File: src/rtl/lut_logic_filter.sv
// Run-time loadable N_IN-input truth table with a registered pipeline and a
// stability filter on the output, plus a saturating count of rejected glitches.
module lut_logic_filter #(
  parameter int                   N_IN        = 5,
  parameter int                   FILTER      = 2,
  parameter int                   GCNT_W      = 8,
  parameter logic [2**N_IN-1:0]   DEFAULT_LUT = '0
) (
  input  logic                 clk,
  input  logic                 rst,
  input  logic [N_IN-1:0]      in_vec,
  input  logic                 cfg_valid,
  input  logic [2**N_IN-1:0]   cfg_data,
  output logic                 cfg_ready,
  input  logic                 glitch_clr,
  output logic                 y,
  output logic                 y_valid,
  output logic [GCNT_W-1:0]    glitch_cnt
);

  localparam int                LUT_W    = 2**N_IN;
  localparam int                SW       = (FILTER > 1) ? $clog2(FILTER) : 1;
  localparam logic [SW-1:0]     STAB_MAX = SW'(FILTER - 1);
  localparam logic [GCNT_W-1:0] GCNT_MAX = '1;

  typedef enum logic {FILL, RUN} mode_t;

  mode_t             mode;
  logic [LUT_W-1:0]  lut;
  logic [N_IN-1:0]   in_q;
  logic              raw_q;
  logic [1:0]        fill_cnt;
  logic [SW-1:0]     stab_cnt;
  logic              cfg_xfer;
  logic              glitch_evt;

  // Mode is derived from the fill counter; both handshake outputs follow it.
  always_comb begin
    mode       = FILL;
    if (fill_cnt == 2'd0) mode = RUN;
    cfg_ready  = (mode == RUN);
    y_valid    = (mode == RUN);
    cfg_xfer   = cfg_valid && cfg_ready;
    glitch_evt = (mode == RUN) && !cfg_xfer && (raw_q == y) && (stab_cnt != '0);
  end

  always_ff @(posedge clk or posedge rst) begin
    if (rst) begin
      in_q  <= '0;
      raw_q <= 1'b0;
    end else begin
      in_q  <= in_vec;
      raw_q <= lut[in_q];
    end
  end

  // A new table restarts the two-cycle fill so y_valid only covers results
  // computed from the current table.
  always_ff @(posedge clk or posedge rst) begin
    if (rst) begin
      lut      <= DEFAULT_LUT;
      fill_cnt <= 2'd2;
    end else if (cfg_xfer) begin
      lut      <= cfg_data;
      fill_cnt <= 2'd2;
    end else if (fill_cnt != 2'd0) begin
      fill_cnt <= fill_cnt - 2'd1;
    end
  end

  always_ff @(posedge clk or posedge rst) begin
    if (rst) begin
      y        <= 1'b0;
      stab_cnt <= '0;
    end else if (mode == FILL || cfg_xfer) begin
      stab_cnt <= '0;
    end else if (raw_q == y) begin
      stab_cnt <= '0;
    end else if (stab_cnt == STAB_MAX) begin
      y        <= raw_q;
      stab_cnt <= '0;
    end else begin
      stab_cnt <= stab_cnt + 1'b1;
    end
  end

  // Clear wins over a same-cycle glitch event.
  always_ff @(posedge clk or posedge rst) begin
    if (rst) begin
      glitch_cnt <= '0;
    end else if (glitch_clr) begin
      glitch_cnt <= '0;
    end else if (glitch_evt && glitch_cnt != GCNT_MAX) begin
      glitch_cnt <= glitch_cnt + 1'b1;
    end
  end

endmodule
File: config.mk
export PLATFORM = asap7
export DESIGN_NAME = lut_logic_filter
export DESIGN_NICKNAME = d
export VERILOG_FILES = /design/src/rtl/lut_logic_filter.sv
export SDC_FILE = /design/constraint.sdc
export NUM_CORES = 1
export LEC_CHECK = 0
export ABC_AREA = 1
export BUFFER_PORTS_ARGS = -buffer_cell BUFx2_ASAP7_75t_R
export CAP_MARGIN = 20
export CELL_PAD_IN_SITES_DETAIL_PLACEMENT = 1
export CELL_PAD_IN_SITES_GLOBAL_PLACEMENT = 1
export CORE_AREA = 0.8 0.8 9.6 16.3
export CORNER = WC
export CTS_BUF_LIST = BUFx8_ASAP7_75t_R
export DETAILED_ROUTE_END_ITERATION = 16
export DIE_AREA = 0 0 10.4 17.1
export PLACE_DENSITY_LB_ADDON = 0.1
export SETUP_SLACK_MARGIN = 30.0
export SYNTH_ARGS = -nofsm -noshare
export SYNTH_HDL_FRONTEND = slang
export SYNTH_SLANG_ARGS = --single-unit
File: constraint.sdc
# times in ps, capacitances in fF
create_clock -name clk -period 450 [get_ports clk]
set_input_delay 67.5 -clock clk [delete_from_list [all_inputs] [get_ports clk]]
set_output_delay 67.5 -clock clk [all_outputs]
set_load 1 [all_outputs]
File: asap7_excerpts/config.mk
# From asap7/config.mk (excerpt)
# The design's config.mk overrides what is set with ?=.
export DONT_USE_CELLS          = *x1p*_ASAP7* *xp*_ASAP7*
export DONT_USE_CELLS          += SDF* ICG*
export IO_PLACER_H             ?= M4
export IO_PLACER_V             ?= M5
export PLACE_DENSITY ?= 0.60
export MIN_ROUTING_LAYER       ?= M2
export MIN_CLK_ROUTING_LAYER   ?= M4
export MAX_ROUTING_LAYER       ?= M7
File: asap7_excerpts/tech.lef
# From asap7/lef/asap7_tech_1x_201209.lef (excerpt)
LAYER M2
  TYPE ROUTING ;
  DIRECTION HORIZONTAL ;
  WIDTH 0.018 ;
  PITCH 0.045 0.036 ;
END M2
LAYER M3
  TYPE ROUTING ;
  DIRECTION VERTICAL ;
  PITCH 0.036 ;
  WIDTH 0.018 ;
END M3
LAYER M4
  TYPE ROUTING ;
  DIRECTION HORIZONTAL ;
  PITCH 0.048 ;
  WIDTH 0.024 ;
END M4
LAYER M5
  TYPE ROUTING ;
  DIRECTION VERTICAL ;
  PITCH 0.048 ;
  WIDTH 0.024 ;
END M5
LAYER M6
  TYPE ROUTING ;
  DIRECTION HORIZONTAL ;
  PITCH 0.064 ;
  WIDTH 0.032 ;
END M6
LAYER M7
  TYPE ROUTING ;
  DIRECTION VERTICAL ;
  PITCH 0.064 ;
  WIDTH 0.032 ;
  TYPE ROUTING ;
  DIRECTION VERTICAL ;
END M7
# From asap7/lef/asap7sc7p5t_28_R_1x_220121a.lef (excerpt)
SITE asap7sc7p5t
  CLASS CORE ;
  SIZE 0.054 BY 0.270 ;
END asap7sc7p5t
File: asap7_excerpts/setRC.tcl
# From asap7/setRC.tcl (excerpt)
# Resistance in kohm and capacitance in fF, per um of wire. Final timing uses extracted values instead.
set_layer_rc -layer M2 -resistance 4.62311E-02 -capacitance 1.84542E-01
set_layer_rc -layer M3 -resistance 3.63251E-02 -capacitance 1.53955E-01
set_layer_rc -layer M4 -resistance 2.03083E-02 -capacitance 1.89434E-01
set_layer_rc -layer M5 -resistance 1.93005E-02 -capacitance 1.71593E-01
set_layer_rc -layer M6 -resistance 1.18619E-02 -capacitance 1.76146E-01
set_layer_rc -layer M7 -resistance 1.25311E-02 -capacitance 1.47030E-01
set_wire_rc -signal -resistance 3.23151E-02 -capacitance 1.73323E-01
set_wire_rc -clock -resistance 5.13971E-02 -capacitance 1.44549E-01
File: asap7_excerpts/cells.lib
/* Excerpt of the cell library that the flow read, with its values unchanged. It holds, for a
   selection of cell families, the type with the most total area after synthesis of the first run.
   Some cells of the worst setup path after layout of the first run are included. Some of that
   path's arcs have their delay table, with only the index points near the path's slews and loads.
   Of an arc's conditions, only those that set its delay on the path are kept. Further tables are
   examples, with their first few index points only. All files have the units and conditions of the
   first. Everything else is left out. */
/* asap7/lib/NLDM/asap7sc7p5t_AO_RVT_SS_nldm_211120.lib.gz */
library (asap7sc7p5t_AO_RVT_SS_nldm_211120) {
  delay_model : table_lookup;
  capacitive_load_unit (1,ff);
  leakage_power_unit : "1pW";
  time_unit : "1ps";
  voltage_unit : "1V";
  nom_temperature : 100;
  nom_voltage : 0.63;
  operating_conditions (PVT_0P63V_100C) {
    process : 1;
    temperature : 100;
    voltage : 0.63;
  }
  cell (AO21x1_ASAP7_75t_R) {
    area : 0.08748;
    leakage_power () {
      value : 1595.57;
    }
    pin (Y) {
      direction : output;
      function : "(A1 * A2) + (B)";
    }
    pin (A1) {
      direction : input;
      capacitance : 0.514506;
    }
    pin (A2) {
      direction : input;
      capacitance : 0.528252;
    }
    pin (B) {
      direction : input;
      capacitance : 0.529141;
    }
  }
}
/* asap7/lib/NLDM/asap7sc7p5t_OA_RVT_SS_nldm_211120.lib.gz */
library (asap7sc7p5t_OA_RVT_SS_nldm_211120) {
  lu_table_template (delay_template_7x7_x1) {
    variable_1 : input_net_transition;
    variable_2 : total_output_net_capacitance;
  }
  cell (OAI21x1_ASAP7_75t_R) {
    area : 0.11664;
    leakage_power () {
      value : 1909.21;
    }
    pin (Y) {
      direction : output;
      function : "(!A1 * !A2) + (!B)";
      timing () {
        related_pin : "A1";
        timing_sense : negative_unate;
        timing_type : combinational;
        cell_rise (delay_template_7x7_x1) {
          index_1 ("40, 80, 160");
          index_2 ("2.88, 5.76, 11.52");
          values ( \
            "39.6214, 58.0573, 94.6198", \
            "51.4414, 71.398, 107.616", \
            "66.8712, 93.0214, 134.208" \
          );
        }
      }
      timing () {
        related_pin : "B";
        timing_sense : negative_unate;
        timing_type : combinational;
        when : "(!A1 * A2)";
        cell_rise (delay_template_7x7_x1) {
          index_1 ("20, 40");
          index_2 ("0.72, 1.44, 2.88");
          values ( \
            "13.127, 16.0985, 20.9088", \
            "17.3281, 21.4782, 27.9025" \
          );
        }
      }
    }
    pin (A1) {
      direction : input;
      capacitance : 1.02824;
    }
    pin (A2) {
      direction : input;
      capacitance : 0.874367;
    }
    pin (B) {
      direction : input;
      capacitance : 1.16756;
    }
  }
}
/* asap7/lib/NLDM/asap7sc7p5t_SEQ_RVT_SS_nldm_220123.lib */
library (asap7sc7p5t_SEQ_RVT_SS_nldm_220123) {
  lu_table_template (delay_template_7x7) {
    variable_1 : input_net_transition;
    variable_2 : total_output_net_capacitance;
  }
  power_lut_template (passive_power_template_7x1) {
    variable_1 : input_transition_time;
  }
  cell (DFFASRHQNx1_ASAP7_75t_R) {
    area : 0.37908;
    leakage_power () {
      value : 4004.39;
    }
    pin (QN) {
      direction : output;
      function : "IQN";
      timing () {
        related_pin : "CLK";
        timing_sense : non_unate;
        timing_type : rising_edge;
        cell_rise (delay_template_7x7) {
          index_1 ("20, 40");
          index_2 ("2.88, 5.76");
          values ( \
            "102.605, 124.919", \
            "109.524, 131.846" \
          );
        }
      }
    }
    pin (CLK) {
      direction : input;
      capacitance : 0.433982;
      internal_power () {
        when : "(!D * !RESETN * !SETN * !QN)";
        rise_power (passive_power_template_7x1) {
          index_1 ("5, 10");
          values ( \
            "0.212268, 0.210696" \
          );
        }
      }
    }
    pin (D) {
      direction : input;
      capacitance : 0.527811;
    }
    pin (RESETN) {
      direction : input;
      capacitance : 0.704025;
    }
    pin (SETN) {
      direction : input;
      capacitance : 1.02641;
    }
    ff (IQN,IQNN) {
      clear : "!SETN";
      clocked_on : "CLK";
      next_state : "!D";
      preset : "!RESETN";
    }
  }
}
/* asap7/lib/NLDM/asap7sc7p5t_SIMPLE_RVT_SS_nldm_211120.lib.gz */
library (asap7sc7p5t_SIMPLE_RVT_SS_nldm_211120) {
  lu_table_template (delay_template_7x7_x1) {
    variable_1 : input_net_transition;
    variable_2 : total_output_net_capacitance;
  }
  cell (NAND2x1_ASAP7_75t_R) {
    area : 0.08748;
    pin (Y) {
      direction : output;
      function : "(!A) + (!B)";
      timing () {
        related_pin : "B";
        timing_sense : negative_unate;
        timing_type : combinational;
        cell_fall (delay_template_7x7_x1) {
          index_1 ("40, 80, 160");
          index_2 ("0.72, 1.44, 2.88");
          values ( \
            "17.6222, 22.6604, 30.5918", \
            "22.5577, 29.4689, 40.4363", \
            "28.3729, 38.0318, 53.0942" \
          );
        }
      }
    }
    pin (A) {
      direction : input;
      capacitance : 0.924899;
    }
    pin (B) {
      direction : input;
      capacitance : 0.924444;
    }
  }
  cell (NAND2x2_ASAP7_75t_R) {
    area : 0.1458;
    pin (Y) {
      direction : output;
      function : "(!A) + (!B)";
      timing () {
        related_pin : "B";
        timing_sense : negative_unate;
        timing_type : combinational;
        cell_rise (delay_template_7x7_x1) {
          index_1 ("20, 40, 80");
          index_2 ("1.44, 2.88, 5.76");
          values ( \
            "17.7064, 22.496, 32.0957", \
            "23.2688, 29.5775, 39.4848", \
            "31.0298, 39.5017, 52.8463" \
          );
        }
      }
    }
    pin (A) {
      direction : input;
      capacitance : 1.79122;
    }
    pin (B) {
      direction : input;
      capacitance : 1.91095;
    }
  }
  cell (NOR2x1_ASAP7_75t_R) {
    area : 0.08748;
    leakage_power () {
      value : 1352.53;
    }
    pin (Y) {
      direction : output;
      function : "(!A * !B)";
      timing () {
        related_pin : "B";
        timing_sense : negative_unate;
        timing_type : combinational;
        cell_fall (delay_template_7x7_x1) {
          index_1 ("40, 80, 160");
          index_2 ("1.44, 2.88, 5.76");
          values ( \
            "25.8017, 33.9297, 48.0459", \
            "35.2207, 46.3748, 63.4005", \
            "48.4326, 64.1508, 87.6635" \
          );
        }
      }
    }
    pin (A) {
      direction : input;
      capacitance : 0.940205;
    }
    pin (B) {
      direction : input;
      capacitance : 0.955654;
    }
  }
  cell (NOR3x2_ASAP7_75t_R) {
    area : 0.2916;
    pin (Y) {
      direction : output;
      function : "(!A * !B * !C)";
      timing () {
        related_pin : "C";
        timing_sense : negative_unate;
        timing_type : combinational;
        cell_fall (delay_template_7x7_x1) {
          index_1 ("40, 80");
          index_2 ("2.88, 5.76");
          values ( \
            "32.8312, 40.3916", \
            "45.4417, 54.8508" \
          );
        }
      }
    }
    pin (A) {
      direction : input;
      capacitance : 2.50344;
    }
    pin (B) {
      direction : input;
      capacitance : 2.43679;
    }
    pin (C) {
      direction : input;
      capacitance : 2.24021;
    }
  }
}
; Use of the excerpt's cells after synthesis of the first run
[synth_cell_usage]
columns = cell_type, count, total_area_um2
row1 = DFFASRHQNx1, 50, 18.954
row2 = NOR2x1, 40, 3.499
row3 = AO21x1, 35, 3.062
row4 = OAI21x1, 18, 2.100
row5 = NAND2x1, 23, 2.012
row6 = NAND2x2, 2, 0.292
row7 = NOR3x2, 1, 0.292
row8 = other types (19), 109, 9.302
row9 = all cells, 278, 39.512

; Worst setup path after layout of the first run, arc by arc
; With extracted wires. A load is pins plus wire; the timer also models wire resistance, so a delay can differ from the table's value at that load.
[layout_path_start]
path_kind = flip-flop to flip-flop
launch_clock_arrival_ps = 69.2
[layout_path_arcs]
columns = cell_type, arc, edge_in_out, wire_delay_in_ps, in_slew_ps, load_fF, arc_delay_ps
row1 = DFFASRHQNx1, CLK -> QN, rise -> rise, 0.0, 26.0, 4.00, 113.2
row2 = NOR2x1, B -> Y, rise -> fall, 0.3, 79.5, 3.29, 48.5
row3 = NAND2x2, B -> Y, fall -> rise, 0.3, 52.0, 5.02, 40.5
row4 = NOR3x2, C -> Y, rise -> fall, 0.5, 51.8, 3.78, 39.0
row5 = OAI21x1, A1 -> Y, fall -> rise, 0.2, 44.9, 5.16, 55.6
row6 = NAND2x1, B -> Y, rise -> fall, 0.7, 88.5, 1.28, 28.7
row7 = OAI21x1, B -> Y, fall -> rise, 0.1, 33.3, 0.72, 15.9
[layout_capture]
arrival_ps = 412.8
t_required_ps = 489.7
path_slack_ps = 77.0

==> impl_metrics.env, run 1 <==
export IMPL_overflow=0
export IMPL_max_freq_mhz=2680
export IMPL_fin_cells=499
export IMPL_vias_per_cell=5.11
export IMPL_maxSlewHeadroom=0.523
export IMPL_worstPathRequired_ps=490
export IMPL_p_per_area_mw_per_mm2=7990
export IMPL_vias=2552
export IMPL_core_sq_um=135
export IMPL_dr_pass1_iters=2
export IMPL_clk_pin_slew_ps=28
export IMPL_dp_cells=486
export IMPL_crit_family="simple AND/OR/NAND/NOR gates"
export IMPL_cp_num_buf_inv=0
export IMPL_cts_root_buf="BUFx8"
export IMPL_crit_path_max_incr_delay_ps=113
export IMPL_min_path_type="in -> reg"
export IMPL_fp_row_count=57
export IMPL_synth_adder_area_share=0
export IMPL_clock_sinks=50
export IMPL_antenna_cells=0
export IMPL_postCtsSetupRepairBufs=0
export IMPL_dieArea_sq_um=178
export IMPL_area_growth_pct=25.9
export IMPL_crit_path_end_kind="flip-flop"
export IMPL_synth_area_leader_cell="DFFASRHQNx1"
export IMPL_ys_types=26
export IMPL_ys_seq_area_frac=0.480
export IMPL_drive_gt1_frac=0.260
export IMPL_final_core_util=0.370
export IMPL_antenna_left=0
export IMPL_wl_um=747
export IMPL_setup_violations=0
export IMPL_initial_core_util=0.293
export IMPL_worst_clock_skew_ps=4.14
export IMPL_synthArstFlopShare=1.00
export IMPL_drv_slew=0
export IMPL_synth_area_sq_um=39.5
export IMPL_synth_xor_area_frac=0.0125
export IMPL_yosys_warnings=1
export IMPL_ctsResizeCount=0
export IMPL_crit_fanout=5
export IMPL_synth_compound_area_frac=0.198
export IMPL_maxCapViolCount=0
export IMPL_p_leak_nw=433
export IMPL_timing_final_crit_share=0.829
export IMPL_cts_tree="done"
export IMPL_gp_congestion=0.499
export IMPL_fin_nets=425
export IMPL_synth_comb_area_leader="simple AND/OR/NAND/NOR gates"
export IMPL_pre_cts_slack_ps=74.8
export IMPL_synth_top_area_frac=0.480
export IMPL_drt_iter0_markers=26
export IMPL_status="complete, no violations"
export IMPL_path_cells="NOR2x1 > NAND2x2 > NOR3x2 > OAI21x1 > NAND2x1 > OAI21x1"
export IMPL_grt_pass1_vias=2689
export IMPL_cts_buffer_depth=2
export IMPL_rsz0062_at_grt="no"
export IMPL_hold_viol_final=0
export IMPL_grt_max_degree=33
export IMPL_drc=0
export IMPL_worst_pin_slew_ps=153
export IMPL_hold_depth=2
export IMPL_synth_cells=278
export IMPL_crit_top_cell="OAI21x1"
export IMPL_h_tree_depth=2
export IMPL_critPathArrivalTime_ps=413
export IMPL_peakVddDrop_v=0.00170
export IMPL_ys_top_cells_by_count="DFFASRHQNx1 (50), NOR2x1 (40), INVx1 (36), AO21x1 (35), NAND2x1 (23)"
export IMPL_path_depth=6
export IMPL_layout_setup_ws_ps=77.0
export IMPL_cpMaxStageDelayCell="DFFASRHQNx1"
export IMPL_post_route_min_period_ps=373
export IMPL_io_buffers=51
export IMPL_avgSynthCellArea_sq_um=0.142
export IMPL_cts_buffers=5
export IMPL_r2r_cells=6
export IMPL_synth_most_common_cell="DFFASRHQNx1"
export IMPL_synth_ff_type="DFFASRHQNx1"
export IMPL_wl_per_cell_um=1.50
export IMPL_clock_latency_ps=70
export IMPL_fp_dieH_um=17.1
export IMPL_pin_count=52
export IMPL_synth_area_leaders="DFFASRHQNx1 (48%), NOR2x1 (8.9%), AO21x1 (7.7%)"
export IMPL_post_dp_hpwl_um=592
export IMPL_setup_tns_final_ps=0
export IMPL_critPathLaunchType="flip-flop"
export IMPL_die_w_um=10.4
export IMPL_setup_worst_path_class="reg -> reg"
export IMPL_synth_simple_area_share=0.237
export IMPL_grt_pass1_wl_um=1250
export IMPL_synth_seq_cells=50
export IMPL_grt_use_total=0.0546
export IMPL_nFillCells=835
[registers in the layout, indices dropped and copies added, names as in the netlist]
| register | cells |
|---|---|
| glitch_cnt | 8 |
| stab_cnt | 1 |
| fill_cnt | 2 |
| raw_q | 1 |
| lut | 32 |
| y | 1 |
| in_q | 5 |
[path summary, 6_finish.rpt]
kind	end	slack, ps	startpoint
hold reg to reg	glitch_cnt[2]	92	glitch_cnt[2]
max in group asynchronous	lut[19]	295	rst
setup / recovery	glitch_cnt[3]	77	glitch_cnt[3]
hold / removal	in_q[1]	21	in_vec[1]
setup reg to reg	glitch_cnt[3]	77	glitch_cnt[3]
min in group asynchronous	lut[6]	29	rst
[per-stage QoR]
stage	power (mW)	area, sq um	hold WS (ps)
after floorplan	0.313	41.7	48.6
after global placement	0.334	48.3	74.4
after detailed placement	0.335	48.3	74.6
after CTS	0.403	49.8	19.7
after global routing	0.417	49.8	18.1
final	0.397	49.8	21.0
[cell usage in the layout, fill, tap and decap left out, drive strengths merged]
cell / synthesis / final
NOR2: 43 / 43
AND2: 3 / 3
AO21: 35 / 35
DFFASRHQN: 50 / 50
AND3: 7 / 7
NAND3: 3 / 3
OR2: 14 / 14
INV: 37 / 40
XNOR2: 1 / 1
AOI21: 22 / 22
OR3: 1 / 1
OAI21: 18 / 18
NAND2: 25 / 25
TIEHI: 1 / 50
OA21: 1 / 1
BUF: 14 / 69
NOR3: 1 / 1
XOR2: 2 / 2
[area by class of cell]
cell class / count / area, sq um / area share
flip-flops and latches: 50 / 19.0 / 0.381
tie cells: 50 / 2.19 / 0.0439
multi-input cells: 176 / 17.7 / 0.356
inverters: 37 / 1.66 / 0.0334
well taps: 114 / 3.32 / 0.0668
clock inverters: 3 / 0.204 / 0.00410
clock buffers: 5 / 0.875 / 0.0176
repair buffers: 64 / 4.86 / 0.0976
[report_power, final]
group          switching [mW]  internal (mW)
logic                  0.0782         0.0785
registers              0.0278          0.146
clock network          0.0347         0.0316
total                   0.141          0.256
[per-layer routing]
layer | vias to the layer above | GRT usage | routed length (um)
M1 | 1029 | - | -
M2 | 1410 | 0.106 | 272
M3 | 81 | 0.123 | 414
M4 | 32 | 0.0135 | 30
M5 | 0 | 0.0218 | 29
M6 | 0 | 0 | 0
M7 | - | 0 | 0
[kinds of logic (layout without fill, tap and decap cells)]
group                  Yosys count  after routing
AO/OA/AOI/OAI                   76             76
XOR/XNOR                         3              3
buffers and inverters           51            109
flip-flops                      50             50
other                            1             50
AND/OR/NAND/NOR                 97             97
[repair_timing]
action | 4_1_cts | 5_1_grt
endpoints found under the setup margin | 0 | 0
endpoints found under the hold margin | 5 | 0
hold buffers | 5 | 0
(Power assumes the default switching activity.)
==> run 2, diff against run 1 <==
Clock period 450 ps to 340 ps, I/O delays scaled along.
==> run 2 against run 1 <==
Core utilization is 5.8 points higher. Highest routed layer unchanged. Combinational power increased by 96%. Hold slack worse by 15 ps. Count of clock-buffer cells in the layout is the same. Global-route usage increased by 0.21 points. Sequential power increased by 40%. Largest power group is now combinational logic. Critical endpoint is now raw_q. Critical path depth up 1. Sequential share of layout area down 5.2 points. Fmax up 12%. Wire length is 14% higher. Non-clock buffer count rose by 43.
==> impl_metrics.env, run 2 (synthesis results as in run 1) <==
export IMPL_reg2reg_from="in_q[0]"
export IMPL_critPathArrivalTime_ps=375
export IMPL_worst_pin_slew_ps=133
export IMPL_crit_path_end_kind="flip-flop"
export IMPL_worstPathRequired_ps=380
export IMPL_grt_max_degree=33
export IMPL_critPathLaunchType="flip-flop"
export IMPL_hold_viol_final=0
export IMPL_crit_family="flip-flops"
export IMPL_mostFrequentLayoutCell="BUFx2"
export IMPL_drv_slew=0
export IMPL_cp_num_buf_inv=1
export IMPL_power_mw=0.637
export IMPL_h_tree_depth=2
export IMPL_wl_um=853
export IMPL_p_per_area_mw_per_mm2=11100
export IMPL_maxSlewHeadroom=0.584
export IMPL_io_buffers=51
export IMPL_hold_depth=2
export IMPL_cts_tree="done"
export IMPL_die_w_um=10.4
export IMPL_nFillCells=849
export IMPL_max_freq_mhz=2990
export IMPL_vias=2763
export IMPL_vias_per_cell=5.09
export IMPL_min_from="in_vec[0]"
export IMPL_cts_root_buf="BUFx8"
export IMPL_min_path_type="in -> reg"
export IMPL_status="complete, no violations"
export IMPL_core_sq_um=135
export IMPL_overflow=0
export IMPL_pin_count=52
export IMPL_reg_top3="lut (32), glitch_cnt (8), in_q (5)"
export IMPL_grt_use_total=0.0567
export IMPL_wl_per_cell_um=1.57
export IMPL_maxCapViolCount=0
export IMPL_rrSetupSlack_ps=6
export IMPL_gp_congestion=0.504
export IMPL_final_cell_mix="BUFx2 (72), DFFASRHQNx1 (50), TIEHIx1 (50), AO21x1 (35), NOR2x2 (33)"
export IMPL_peakVddDrop_v=0.00247
export IMPL_cts_buffers=5
export IMPL_drive_gt1_frac=0.427
export IMPL_antenna_cells=0
export IMPL_grt_pass1_wl_um=1300
export IMPL_crit_fanout=32
export IMPL_p_leak_nw=630
export IMPL_largest_register="lut"
export IMPL_antenna_left=0
export IMPL_r2r_cells=7
export IMPL_path_cells="BUFx10 > OR2x2 > AOI21x1 > OAI21x1 > AOI21x1 > OAI21x1 > NAND2x1"
export IMPL_worst_clock_skew_ps=4.94
export IMPL_layout_setup_ws_ps=5.68
export IMPL_cpMaxStageDelayCell="DFFASRHQNx1"
export IMPL_clock_sinks=50
export IMPL_drt_iter0_markers=53
export IMPL_fp_row_count=57
export IMPL_pre_cts_slack_ps=3.43
export IMPL_fp_dieH_um=17.1
export IMPL_setup_violations=0
export IMPL_initial_core_util=0.293
export IMPL_post_dp_hpwl_um=605
export IMPL_fin_nets=469
export IMPL_setup_worst_path_class="reg -> reg"
export IMPL_rsz0062_at_grt="yes"
export IMPL_multi_input_area_sq_um=19.9
export IMPL_clk_pin_slew_ps=28
export IMPL_regToRegEndpoint="raw_q"
export IMPL_drc=0
export IMPL_clock_latency_ps=71
export IMPL_seq_area_sq_um=19.0
export IMPL_dieArea_sq_um=178
export IMPL_area_growth_pct=45.8
export IMPL_crit_path_max_incr_delay_ps=95
export IMPL_dr_pass1_iters=2
export IMPL_min_to="in_q[0]"
export IMPL_timing_final_crit_share=0.983
export IMPL_grt_pass1_vias=2860
export IMPL_largest_reg_flops=32
export IMPL_cts_buffer_depth=2
export IMPL_post_route_min_period_ps=334
[run 2: metal layers]
metal	up-vias	wire length [um]	GRT usage
M7	-	0	0
M6	0	0	0
M5	0	27	0.0214
M4	30	33	0.0135
M3	89	510	0.136
M2	1525	282	0.101
M1	1119	-	-
[run 2: worst max-delay path by stage]
stage                     to  depth (start not counted)          start  slack (ps)
4_1_cts                raw_q                          7        in_q[0]           4
3_3_place_gp   glitch_cnt[6]                          7  glitch_cnt[1]           5
6_report               raw_q                          7        in_q[0]           6
2_1_floorplan  glitch_cnt[0]                          5  glitch_cnt[5]         -10
3_5_place_dp   glitch_cnt[6]                          7  glitch_cnt[1]           3
5_1_grt        glitch_cnt[6]                          8  glitch_cnt[1]          -9
[run 2: final cells by class]
class,instances,share of cell area
flip-flops and latches,50,0.329
inverters,37,0.0309
well taps,114,0.0577
clock inverters,3,0.00278
tie cells,50,0.0380
repair buffers,107,0.181
multi-input cells,177,0.345
clock buffers,5,0.0152
[run 2: power breakdown]
group | internal (mW) | switching (mW)
sequential | 0.194 | 0.0496
clock | 0.0411 | 0.0445
combinational | 0.173 | 0.135
[run 2: through the flow]
step | setup TNS [ps] | util | hold WS (ps) | std cells | cell area, sq um
floorplan | -15.8 | - | 32.1 | 327 | 41.8
global placement | 0 | 0.366 | 57.8 | 497 | 49.3
detailed placement | 0 | 0.366 | 58.0 | 497 | 49.3
CTS | 0 | 0.391 | 3.24 | 522 | 52.7
global route | -33.3 | 0.428 | 2.05 | 543 | 57.6
finish | 0 | 0.428 | 5.61 | 543 | 57.6
[run 2: what timing repair did]
| action | in CTS | in global routing |
|---|---|---|
| gates cloned | 1 | 6 |
| gates resized for setup | 35 | 65 |
| pin swaps | 12 | 10 |
| hold buffers | 5 | 0 |
| endpoints found under the hold margin | 5 | 0 |
| endpoints found under the setup margin | 47 | 36 |
| setup buffers | 11 | 15 |
